$ cat src/rtl/top_robertsons.sv
// Sequential signed multiplier using Robertson's add/shift algorithm.
// Performs one N-cycle multiply after each reset release, then holds the product with done high.
module top_robertsons #(
   parameter int N = 8
) (
   input  logic             clk,
   input  logic             reset,
   input  logic [N-1:0]     multiplier,
   input  logic [N-1:0]     multiplicand,
   output logic [2*N-1:0]   product,
   output logic             done
);

   localparam int CW = $clog2(N) + 1;

   typedef enum logic [1:0] {
      LOAD = 2'd0,
      RUN  = 2'd1,
      DONE = 2'd2
   } state_t;

   state_t           state_r;
   state_t           next_state_s;
   logic [N-1:0]     a_r;
   logic [N-1:0]     q_r;
   logic [N-1:0]     m_r;
   logic [CW-1:0]    count_r;
   logic [2*N-1:0]   product_r;
   logic             done_r;
   logic [N:0]       sum_s;
   logic             last_step_s;

   function automatic logic [N:0] sext(input logic [N-1:0] v);
      return {v[N-1], v};
   endfunction

   // State register
   always_ff @(posedge clk or negedge reset) begin
      if (!reset) begin
         state_r <= LOAD;
      end else begin
         state_r <= next_state_s;
      end
   end

   // Next-state logic
   always_comb begin
      next_state_s = state_r;
      case (state_r)
         LOAD:    next_state_s = RUN;
         RUN:     next_state_s = last_step_s ? DONE : RUN;
         DONE:    next_state_s = DONE;
         default: next_state_s = LOAD;
      endcase
   end

   // Step arithmetic: the final step subtracts M to weight the multiplier sign bit negatively
   always_comb begin
      last_step_s = (count_r == CW'(N - 1));
      if (q_r[0]) begin
         if (last_step_s) begin
            sum_s = sext(a_r) - sext(m_r);
         end else begin
            sum_s = sext(a_r) + sext(m_r);
         end
      end else begin
         sum_s = sext(a_r);
      end
   end

   // Datapath and registered outputs
   always_ff @(posedge clk or negedge reset) begin
      if (!reset) begin
         a_r       <= '0;
         q_r       <= '0;
         m_r       <= '0;
         count_r   <= '0;
         product_r <= '0;
         done_r    <= 1'b0;
      end else begin
         case (state_r)
            LOAD: begin
               m_r     <= multiplicand;
               q_r     <= multiplier;
               a_r     <= '0;
               count_r <= '0;
            end
            RUN: begin
               a_r     <= sum_s[N:1];
               q_r     <= {sum_s[0], q_r[N-1:1]};
               count_r <= count_r + CW'(1);
               if (last_step_s) begin
                  product_r <= {sum_s[N:1], sum_s[0], q_r[N-1:1]};
                  done_r    <= 1'b1;
               end else begin
                  product_r <= product_r;
                  done_r    <= done_r;
               end
            end
            DONE: begin
               product_r <= product_r;
               done_r    <= done_r;
            end
            default: begin
               product_r <= '0;
               done_r    <= 1'b0;
            end
         endcase
      end
   end

   assign product = product_r;
   assign done    = done_r;

endmodule

$ cat config.mk
export PLATFORM = asap7
export DESIGN_NAME = top_robertsons
export DESIGN_NICKNAME = d
export VERILOG_FILES = /design/src/rtl/top_robertsons.sv
export SDC_FILE = /design/constraint.sdc
export NUM_CORES = 1
export LEC_CHECK = 0
export CAP_MARGIN = 40
export CORE_MARGIN = 1
export CORE_UTILIZATION = 45
export CORNER = TC
export DETAILED_ROUTE_END_ITERATION = 7
export DONT_BUFFER_PORTS = 1
export GPL_ROUTABILITY_DRIVEN = 0
export PLACE_DENSITY = 0.71
export SLEW_MARGIN = 20
export SYNTH_ARGS = -nofsm -noshare
export SYNTH_HDL_FRONTEND = slang
export SYNTH_SLANG_ARGS = --single-unit
$ cat constraint.sdc
# times in ps, capacitances in fF
create_clock -name clk -period 890 [get_ports clk]
set_input_delay 44.5 -clock clk [delete_from_list [all_inputs] [get_ports clk]]
set_output_delay 44.5 -clock clk [all_outputs]
set_load 5 [all_outputs]
==> summary.md, run 1 <==
| Metric | Value |
|---|---|
| Die Width | `11.5 um` |
| Area growth from synthesis to layout | `13.7%` |
| Hold path cells | `3` |
| Placed Cells | `367` |
| Length of the first detailed-routing pass in iterations | `4` |
| Max-cap violations | `0` |
| Post-CTS Repair Setup Buffers | `0` |
| Clock Skew | `approximately 7.2 ps` |
| Row count | `34` |
| Worst setup margin | `around 380 ps` |
| FF/Latch Area | `roughly 18 um^2` |
| Top cell type's share of synthesized area | `between 40% and 50%` |
| Simple-Gate Fraction of Synth Area | `roughly 15%` |
| Number of clock sinks | `47` |
| XOR/XNOR Fraction of Synth Area | `under 10%` |
| Worst VDD drop | `between 1.5 and 2 mV` |
| Cell count after synthesis | `~270` |
| Syn Area/Cell | `0.151 um^2` |
| Outcome | `finished, final reports clean` |
| Core Area | `about 86 um^2` |
| Hold path endpoint | `m_r[5]` |
| # port buffers | `0` |
| CTS tree | `built` |
| Worst slew margin | `about 38%` |
| Pleak | `27.8 nW` |
| Post-route ant nets | `0` |
| Post-synthesis register bit count | `between 40 and 50` |
| Hold wc startpoint | `multiplicand[5]` |
| Worst r2r src | `count_r[3]` |
| Async S/R FF share, synth | `100%` |
| I/O pin cnt | `35` |
| Final Hold Vio Count | `0` |
| GRT Residual Overflow | `0` |
| Data arrival, critical path | `approximately 540 ps` |
| Synth area leaders | `DFFASRHQNx1 (44%), OAI22x1 (5.4%), AO21x1 (4.3%), INVx1 (3.6%), NAND2x1 (3.5%)` |
| Compound-Gate Fraction of Synth Area | `approximately 25%` |
| Clock Tree Buf Depth | `2` |
| Critical path peak fanout | `7` |
| Largest area contributor in the netlist | `DFFASRHQNx1` |
| Vias | `around 2700` |
| Htree depth | `2` |
| Slowest stage delay, CP | `about 83 ps` |
| Clock slew at the register clock pins of the worst setup and hold paths | `~44 ps` |
| DP Wirelength | `just over 500 um` |
| WL/cell | `~1.7 um` |
| CP most frequent cell | `INVx1` |
| Adder-cell share of the synthesized area | `under 10%` |
| Part of the Yosys area used for sequential elements | `44.3%` |
| Starting Density | `46.7%` |
| Mapped cell area | `a little over 40 um^2` |
| Cts repair resizes | `0` |
| RR Endpoint | `a_r[6]` |
| Fin. max-slew vios | `0` |
| Clk Latency, worst-skew pair | `roughly 59 ps` |
| Reg2reg setup slack | `~380 ps` |
| Setup TNS | `0 ps` |
| Kind of critical path | `register to register` |
| Largest family of logic cells by synthesized area | `compound AO/OA/AOI/OAI gates` |
| Drt drc | `0` |
| R2R cell count | `14` |
| 1st-iter DRT viols | `86` |
| GRT Resource Usage Total | `6.48%` |
| Fmax | `roughly 2 GHz` |
| Num CTS Buffers | `5` |
| Crit end category | `register` |
| Clock root buffer | `BUFx2` |
| CP required | `roughly 930 ps` |
| Final setup viols | `0` |
| Critical Path Start Type | `register` |
| Chip height | `between 10 and 15 um` |
| Number of antenna diodes | `0` |
| Cell Chain, Critical Path | `INVx1, OR4x1, AND2x2, XNOR2x2, FAx1, INVx1, FAx1, INVx1, OA211x2, AO211x2, AO211x2, OA211x2, XNOR2x1, OAI22x1` |
| Pwr/cell area | `between 4000 and 5000 nW/um^2` |
| RSZ-0062 raised after global routing | `false` |
| Tcrit/Tclk final | `between 50% and 60%` |
| Layout Cells excl Fill | `about 400` |
| First-pass GRT wire length | `1.13 mm` |
| Overall power | `around 0.22 mW` |
| Nets | `approximately 350` |
| Pin count of the biggest net entering global routing | `48` |
| Vias in the first global route | `approximately 2400` |
| Hold WC Path Type | `input port to register` |
| Tmin final | `about 510 ps` |
| Proportion of layout cells with a drive suffix above 1 | `a little over a quarter` |
| Multi-input logic area | `around 20 um^2` |
| DRT Wirelength | `just under 700 um` |
| Place WS | `between 300 and 400 ps` |
| Slowest library cell on the worst path | `DFFASRHQNx1` |
| Filler Cells Inserted | `436` |
| Most frequent cells in the layout | `DFFASRHQNx1 (47), TIEHIx1 (47), INVx1 (33)` |
| Prevailing post-synth register cell | `DFFASRHQNx1` |
| Synth unique cells | `35` |
| Yosys Warn Count | `1` |
| Worst Tran Pin Value | `approximately 200 ps` |
| Die area | `about 130 um^2` |
| Vias/cell | `between 6 and 7` |
| Hold Buf Count CTS | `23` |
-- synthesized netlist by cell type, types with 3 or more instances --
master and instances:
BUFx2 10, MAJx2 3, OA21x2 7, INVx1 33
NAND2x1 16, OAI22x1 15, NOR3x1 3, OA211x2 12
XOR2x2 8, OR3x1 7, DFFASRHQNx1 47, AO21x1 20
AND3x1 10, AOI21x1 8, XNOR2x2 8, AO32x1 4
OAI21x1 5, AND2x2 9, AO22x1 5, NOR2x1 14
-- worst max-delay path, delay by kind of cell (launching register included) --
| family | cells | cell delay [ps] |
|---|---|---|
| compound gates | 5 | 157 |
| flops | 1 | 83 |
| buf+inv | 3 | 71 |
| simple gates | 2 | 70 |
| xor+xnor | 2 | 55 |
| fa+ha+maj | 2 | 48 |
-- worst max path at each step --
stage	start	slack (ps)	cells past startpoint	end
floorplan	count_r[3]	412	14	product[14]
global placement	count_r[3]	402	14	product[14]
detailed placement	count_r[3]	396	14	product[14]
CTS	count_r[3]	384	14	a_r[6]
global route	count_r[3]	367	14	a_r[6]
finish	count_r[3]	383	14	a_r[6]
-- registers in the layout (all words and copies together), names as in the netlist --
register	cells
state_r	2
m_r	8
count_r	4
done	1
q_r	8
a_r	8
product	16
-- metal layers --
layer,global-route usage [%],routed length [um]
M6,0,0
M7,0,0
M5,1.77,25
M4,1.95,65
M2,15.6,262
M3,12.5,331
-- kinds of logic (layout without fill, tap and decap cells) --
group,count (synthesis),count (layout)
AOI/OAI and AO/OA,84,84
DFF,47,47
other,1,47
and+or+nand+nor,66,66
xor gates and xnor gates,17,17
buffers and inverters,46,67
adders and majority gates,5,5
-- power breakdown --
part	switching (mW)	internal, mW	leakage, nW
sequential	0.0216	0.0801	8.28
clock	0.0210	0.0117	0.853
combinational	0.0494	0.0387	18.7
-- stage by stage --
stage / area [um^2] / hold WS, ps / utilization, %
2_1_floorplan: 42.3 / 23.3 / -
3_3_place_gp: 43.1 / 24.1 / 50.0
3_5_place_dp: 43.1 / 24.3 / 50.0
4_1_cts: 45.6 / 0.195 / 52.8
5_1_grt: 45.8 / 11.1 / 53.1
6_report: 45.8 / 13.1 / 53.1
-- layout make-up --
class                           count  area share (%)
Inverter                           33            3.15
Clock inverter                      2           0.382
Timing Repair Buffer               26            4.14
Tie cell                           47            4.49
Clock buffer                        6            1.24
Multi-Input combinational cell    172            43.3
Sequential cell                    47            38.9
Tap cell                           68            4.33
Note: power is estimated with default switching activity, not from simulation.
==> inputs of run 2 (changes only) <==
Settings changed: ABC_AREA set to 1.
Clock period 890 ps to 520 ps, I/O delays scaled along.
==> run 2 against run 1 <==
Against the previous run: routed wire length grew 6.7%; worst hold slack lost 10 ps; final area grew 5.2%; maximum frequency grew 19%; global-route usage grew 0.27 points; area after synthesis grew 3.3%; die area grew 2.7%; sequential power grew 55%; first-iteration DRC count shrank 48%; highest routed layer unchanged.
==> summary.md, run 2 <==
| Metric | Value |
|---|---|
| Outcome | `finished, final reports clean` |
| Setup TNS | `0 ps (unchanged)` |
| # port buffers | `0 (unchanged)` |
| Largest area contributor in the netlist | `DFFASRHQNx1` |
| Final hold slack | `2.73 ps (-10.3 ps)` |
| Mapped cell area | `41.6 um^2 (+3.3%)` |
| Post-route ant nets | `0 (unchanged)` |
| Htree depth | `2 (unchanged)` |
| Reg2reg setup slack | `92 ps (-291 ps)` |
| RSZ-0062 raised after global routing | `false` |
| Worst VDD drop | `2.80 mV (+65%)` |
| GRT Resource Usage Total | `6.74% (+0.27 points)` |
| DRT Wirelength | `731 um (+6.7%)` |
| Area growth from synthesis to layout | `15.9%` |
| Die Width | `11.6 um (+1.3%)` |
| Worst slew margin | `38.7% (+1.1 points)` |
| Max reg flops | `16 (unchanged)` |
| Tcrit/Tclk final | `82.2% (+25 points)` |
| Starting Density | `46.0% (-0.65 points)` |
| Hold WC Path Type | `input port to async pin` |
| Final Hold Vio Count | `0 (unchanged)` |
| Fmax | `2.34 GHz (+19%)` |
| Finished Core Util | `53.3% (+0.26 points)` |
| Placed cell areas | `44.7 um^2 (+3.5%)` |
| Die area | `135 um^2 (+2.7%)` |
| Layout Cells excl Fill | `453 (+13%)` |
| WL/cell | `1.61 um (-5.5%)` |
| Top cell type's share of synthesized area | `42.9% (-1.4 points)` |
| Clk Latency, worst-skew pair | `57 ps (-2 ps)` |
| Tmin final | `428 ps (-79.1 ps)` |
| Syn Area/Cell | `0.137 um^2 (-9.3%)` |
| Number of clock sinks | `47 (unchanged)` |
| Length of the first detailed-routing pass in iterations | `3 (-1)` |
| Critical Path Start Type | `register` |
| Clock slew at the register clock pins of the worst setup and hold paths | `44 ps (about the same)` |
| Critical path peak fanout | `11 (+4)` |
| Post-CTS Repair Setup Buffers | `0 (unchanged)` |
| Vias/cell | `6.06 (-9.3%)` |
| Fin. max-slew vios | `0 (unchanged)` |
| Most common cell in the netlist | `INVx1` |
| Row count | `35 (+2.9%)` |
| Kind of critical path | `register to register` |
| 1st-iter DRT viols | `45 (-48%)` |
| Part of the Yosys area used for sequential elements | `42.9% (-1.4 points)` |
| Synth area leaders | `DFFASRHQNx1 (43%), AO21x1 (8.2%), OAI21x1 (5.9%), INVx1 (5.5%), AOI21x1 (4.5%)` |
| GRT Residual Overflow | `0 (unchanged)` |
| Worst setup margin | `92.3 ps (-291 ps)` |
| Clock root buffer | `BUFx2` |
| DR WL M3 | `362 um (+9.4%)` |
| Place WS | `98.4 ps (-297 ps)` |
| Drt drc | `0 (unchanged)` |
| Pleak | `30.5 nW (+9.8%)` |
| Data arrival, critical path | `465 ps (-79 ps)` |
| Pin count of the biggest net entering global routing | `48 (unchanged)` |
| Core Area | `90.3 um^2 (+4.7%)` |
| CP required | `557 ps (-369 ps)` |
| Nets | `402 (+14%)` |
| Yosys Warn Count | `1 (unchanged)` |
| Chip height | `11.6 um (+1.3%)` |
| Filler Cells Inserted | `483 (+11%)` |
| Num CTS Buffers | `5 (unchanged)` |
| Synth unique cells | `30 (-14%)` |
| Pwr/cell area | `8000 nW/um^2 (+65%)` |
| Proportion of layout cells with a drive suffix above 1 | `24.3% (-2.4 points)` |
| Max-cap violations | `0 (unchanged)` |
| Most frequent cells in the layout | `INVx1 (52), DFFASRHQNx1 (47), TIEHIx1 (47)` |
| CTS tree | `built` |
| Post-synth top cells | `INVx1 (52), DFFASRHQNx1 (47), AO21x1 (39)` |
| Clock Skew | `5.70 ps (-1.54 ps)` |
| I/O pin cnt | `35 (unchanged)` |
| First-pass GRT wire length | `1.21 mm (+6.3%)` |
| Prevailing post-synth register cell | `DFFASRHQNx1` |
| M4 WL | `53 um (-18%)` |
| Final setup viols | `0 (unchanged)` |
| Overall power | `0.386 mW (+73%)` |
| Vias | `2746 (+2.5%)` |
| DP Wirelength | `545 um (+8.0%)` |
| Final instance area | `48.2 um^2 (+5.2%)` |
| Clock Tree Buf Depth | `2 (unchanged)` |
| Crit end category | `register` |
| Post-synthesis register bit count | `47 (unchanged)` |
| Async S/R FF share, synth | `100% (unchanged)` |
| Cell count after synthesis | `303 (+14%)` |
| Placed Cells | `408 (+11%)` |
| Worst Tran Pin Value | `196 ps (-3.51 ps)` |
| Number of antenna diodes | `0 (unchanged)` |
| Vias in the first global route | `2647 (+9.6%)` |
| Wl on M2 | `298 um (+14%)` |
| Commonest non-fill, non-tap cell in the layout | `INVx1` |
run 2: cell types whose count changed after synthesis, sizes merged, moves of 4 or more:
cell   change
OAI22     -15
INV       +23
AO21      +20
NAND2      +8
AND3       +5
OA21       +5
OAI21     +16
AOI21      +8
OA211     -12
OR3        -6
NOR2       +6
AO32       -4
XNOR2      -7
run 2: worst max-delay path, cell delays in order, from the launching register on:
cell         delay, ps
DFFASRHQNx1         79
INVx2               19
NOR2x2              16
NAND2x2             37
NAND2x1             16
XOR2x2              39
FAx1                19
INVx1               27
FAx1                35
NAND3x1             31
OAI21x1             18
AOI21x1             19
AND2x2              24
OAI21x1             14
AOI21x1             14
run 2: kinds of logic after synthesis:
kind of cell / synth area share, %
simple gates: 18.0
xor+xnor: 3.93
other cells: 0.105
buf+inv: 8.52
flops: 42.9
compound gates: 25.6
fa+ha+maj: 0.982
run 2: layout make-up:
cell class	instances	area, um^2	area share, %
inverters	56	2.51	5.21
clock inverters	1	0.0875	0.182
multi-input cells	187	20.2	41.9
flip-flops and latches	47	17.8	37.0
well taps	70	2.04	4.24
tie cells	47	2.06	4.27
clock buffers	7	0.714	1.48
repair buffers	38	2.78	5.78
run 2: path summary, 6_finish.rpt:
| path | startpoint | endpoint | cells after the start |
|---|---|---|---|
| worst max-delay path | count_r[3] | product[14] | 14 |
| worst min-delay path | reset | product[1] | 1 |
| worst max register to register | count_r[3] | product[14] | 14 |
| worst min register to register | a_r[6] | a_r[6] | 1 |
| max in group asynchronous | reset | a_r[6] | 1 |
| min in group clk | multiplicand[5] | m_r[5] | 4 |
run 2: report_power, final:
part / switching, mW / total [mW] / internal [mW] / leakage [nW]
clock: 0.0342 / 0.0578 / 0.0236 / 0.921
combinational: 0.101 / 0.170 / 0.0690 / 21.2
sequential: 0.0230 / 0.158 / 0.135 / 8.42
run 2: metal layers:
metal | track usage, % | part of all wire, % | vias to the layer above
M4 | 1.98 | 7.3 | 24
M1 | - | - | 1074
M7 | 0 | 0 | -
M3 | 13.4 | 50 | 126
M5 | 1.44 | 2.2 | 0
M2 | 16.2 | 41 | 1522
M6 | 0 | 0 | 0
run 2: timing repair:
action / in CTS / in global routing
setup endpoints to repair: 0 / 0
hold buffers: 36 / 1
gates resized for setup: 0 / 0
endpoints found under the hold margin: 63 / 1
==> inputs of run 3 (changes only) <==
Settings changed: PLACE_DENSITY 0.71 to 0.73.
Clock period 520 ps to 380 ps, I/O delays scaled along.
==> run 3 against run 2 <==
Against the previous run: first-iteration DRC count grew 18%; critical path depth grew 1; final cell count grew 4.6%; non-clock buffer count grew 21; worst setup slack lost 91 ps; largest cell class unchanged; highest routed layer unchanged.
==> summary.md, run 3 (synthesis gave the netlist of run 2 again) <==
| Metric | Value |
|---|---|
| Crit end category | `register` |
| Hold path cells | `4` |
| Kind of critical path | `register to register` |
| Outcome | `finished, final reports clean` |
| Hold path endpoint | `m_r[5]` |
| P_sw | `0.223 mW (+41%)` |
| DR WL M3 | `344 um (-5.0%)` |
| Die area | `135 um^2 (unchanged)` |
| Hold wc startpoint | `multiplicand[5]` |
| RSZ-0062 raised after global routing | `true` |
| Row count | `35 (unchanged)` |
| Clk Latency, worst-skew pair | `60 ps (+4 ps)` |
| Max Used Layer | `M5` |
| Number of clock sinks | `47 (unchanged)` |
| Max-cap violations | `0 (unchanged)` |
| Reg2reg setup slack | `1 ps (-91 ps)` |
| Fmax | `2.64 GHz (+13%)` |
| WL/cell | `1.53 um (-5.1%)` |
| R2R cell count | `15 (+1)` |
| Max reg flops | `16 (unchanged)` |
| Area growth from synthesis to layout | `20.3%` |
| Worst VDD drop | `3.66 mV (+31%)` |
| DP Wirelength | `540 um (-0.79%)` |
| GRT Residual Overflow | `0 (unchanged)` |
| Number of antenna diodes | `0 (unchanged)` |
| Final setup viols | `0 (unchanged)` |
| Post-route ant nets | `0 (unchanged)` |
| Starting Density | `46.0% (unchanged)` |
| Drt drc | `0 (unchanged)` |
| Clock Tree Buf Depth | `2 (unchanged)` |
| Htree depth | `2 (unchanged)` |
| Pleak | `33.3 nW (+9.0%)` |
| # port buffers | `0 (unchanged)` |
| GRT Resource Usage Total | `7.00% (+0.26 points)` |
| Clock Skew | `7.48 ps (+1.79 ps)` |
| CTS tree | `built` |
| P_int | `0.302 mW (+33%)` |
| Vias/cell | `6.02 (-0.71%)` |
| Worst Tran Pin Value | `202 ps (+6.28 ps)` |
| Critical Path Start Type | `register` |
| Length of the first detailed-routing pass in iterations | `4 (+1)` |
| Final Hold Vio Count | `0 (unchanged)` |
| Flop pwr share | `40.9% (about the same)` |
| Nets | `423 (+5.2%)` |
| Commonest non-fill, non-tap cell in the layout | `INVx1` |
| Data arrival, critical path | `423 ps (-42 ps)` |
| Tmin final | `379 ps (-49.0 ps)` |
| Pwr/cell area | `10500 nW/um^2 (+31%)` |
| Core Area | `90.3 um^2 (unchanged)` |
| Clock root buffer | `BUFx2` |
| Chip height | `11.6 um (unchanged)` |
| Tcrit/Tclk final | `99.7% (+17 points)` |
| CP required | `424 ps (-133 ps)` |
| Comb power frac | `45.6% (+1.6 points)` |
| Num CTS Buffers | `5 (unchanged)` |
| 1st-iter DRT viols | `53 (+18%)` |
| I/O pin cnt | `35 (unchanged)` |
| Die Width | `11.6 um (unchanged)` |
| Most frequent cells in the layout | `INVx1 (52), BUFx2 (49), DFFASRHQNx1 (47), TIEHIx1 (47), AO21x1 (39)` |
| Worst r2r src | `count_r[3]` |
| Hold WC Path Type | `input port to register` |
| DRT Wirelength | `726 um (-0.68%)` |
| Wl on M2 | `289 um (-3.0%)` |
| First-pass GRT wire length | `1.25 mm (+3.4%)` |
| Worst slew margin | `36.7% (-2.0 points)` |
| Vias in the first global route | `2654 (+0.26%)` |
| Clock slew at the register clock pins of the worst setup and hold paths | `48 ps (+4 ps)` |
| RR Endpoint | `product[11]` |
| Proportion of layout cells with a drive suffix above 1 | `28.5% (+4.2 points)` |
| Filler Cells Inserted | `465 (-3.7%)` |
| Vias | `2853 (+3.9%)` |
| Clock share of power | `13.5% (-1.5 points)` |
| Final hold slack | `1.93 ps (-0.798 ps)` |
| Fin. max-slew vios | `0 (unchanged)` |
| M4 WL | `69 um (+30%)` |
| Sw frac | `42.5% (+1.6 points)` |
| Critical path peak fanout | `2 (-9)` |
| Finished Core Util | `55.4% (+2.0 points)` |
| Pin count of the biggest net entering global routing | `48 (unchanged)` |
## run 3: cell count changes in the layout (fill, tap and decap cells not counted)
cell / change
BUFx8: -2
INVx3: +1
CKINVDCx5p33: +1
NAND2x2: +1
NAND2x1: -1
BUFx2: +7
BUFx3: +14
## run 3: repair_timing
item / CTS / global route
hold buffers: 38 / 6
pin swaps: 3 / 6
resized for setup: 0 / 0
setup buffers: 2 / 2
endpoints found under the hold margin: 63 / 6
setup endpoints to repair: 5 / 10
## run 3: area by class of cell
type	count	area, um^2	share of cell area, %
clock buffer	5	0.365	0.729
tap	70	2.04	4.08
sequential	47	17.8	35.6
multi-input combinational	187	20.2	40.4
inverter	56	2.51	5.01
clock inverter	3	0.481	0.962
tie	47	2.06	4.11
timing repair buffer	59	4.52	9.04
## run 3: through the flow
step,instances,area [um^2],setup slack (ps),total power [mW],setup TNS [ps]
after global placement,418,45.6,6.94,0.441,0
after CTS,466,49.4,-0.314,0.524,-0.314
after global routing,474,50.0,-15.3,0.548,-93.3
after floorplan,349,43.6,-21.5,0.422,-86.9
after detailed placement,418,45.6,4.17,0.443,0
final,474,50.0,1.29,0.525,0
## run 3: how the worst max path moves through the flow
stage / start / cells past startpoint / slack, ps / endpoint
2_1_floorplan: count_r[3] / 14 / -22 / product[12]
3_3_place_gp: count_r[3] / 14 / 7 / product[14]
3_5_place_dp: count_r[3] / 13 / 4 / product[12]
4_1_cts: count_r[3] / 15 / -0.3 / product[11]
5_1_grt: count_r[3] / 15 / -15 / product[13]
6_report: count_r[3] / 15 / 1 / product[11]
## run 3: power groups by stage
stage / logic [mW] / clock network [mW] / registers, mW
after floorplan: 0.206 / 0 / 0.215
after global placement: 0.221 / 0 / 0.220
after detailed placement: 0.223 / 0 / 0.220
after CTS: 0.238 / 0.0712 / 0.215
after global routing: 0.254 / 0.0756 / 0.218
final: 0.240 / 0.0709 / 0.215
## run 3: routing by layer
metal,up-vias,GRT usage [%]
M7,-,0
M6,0,0
M5,0,1.81
M4,22,2.19
M3,140,13.0
M2,1575,17.5
M1,1116,-
## run 3: critical path, cell delays in order, from the launching register on
cell and delay (ps):
DFFASRHQNx1 74, INVx2 18, NOR2x2 15, NAND2x2 17
NAND2x2 10, XOR2x2 35, FAx1 17, INVx1 21
BUFx3 23, NOR2x1 11, AOI21x1 18, OAI21x1 15
XOR2x2 30, AO21x2 28, NOR2x1 11, AO21x1 18
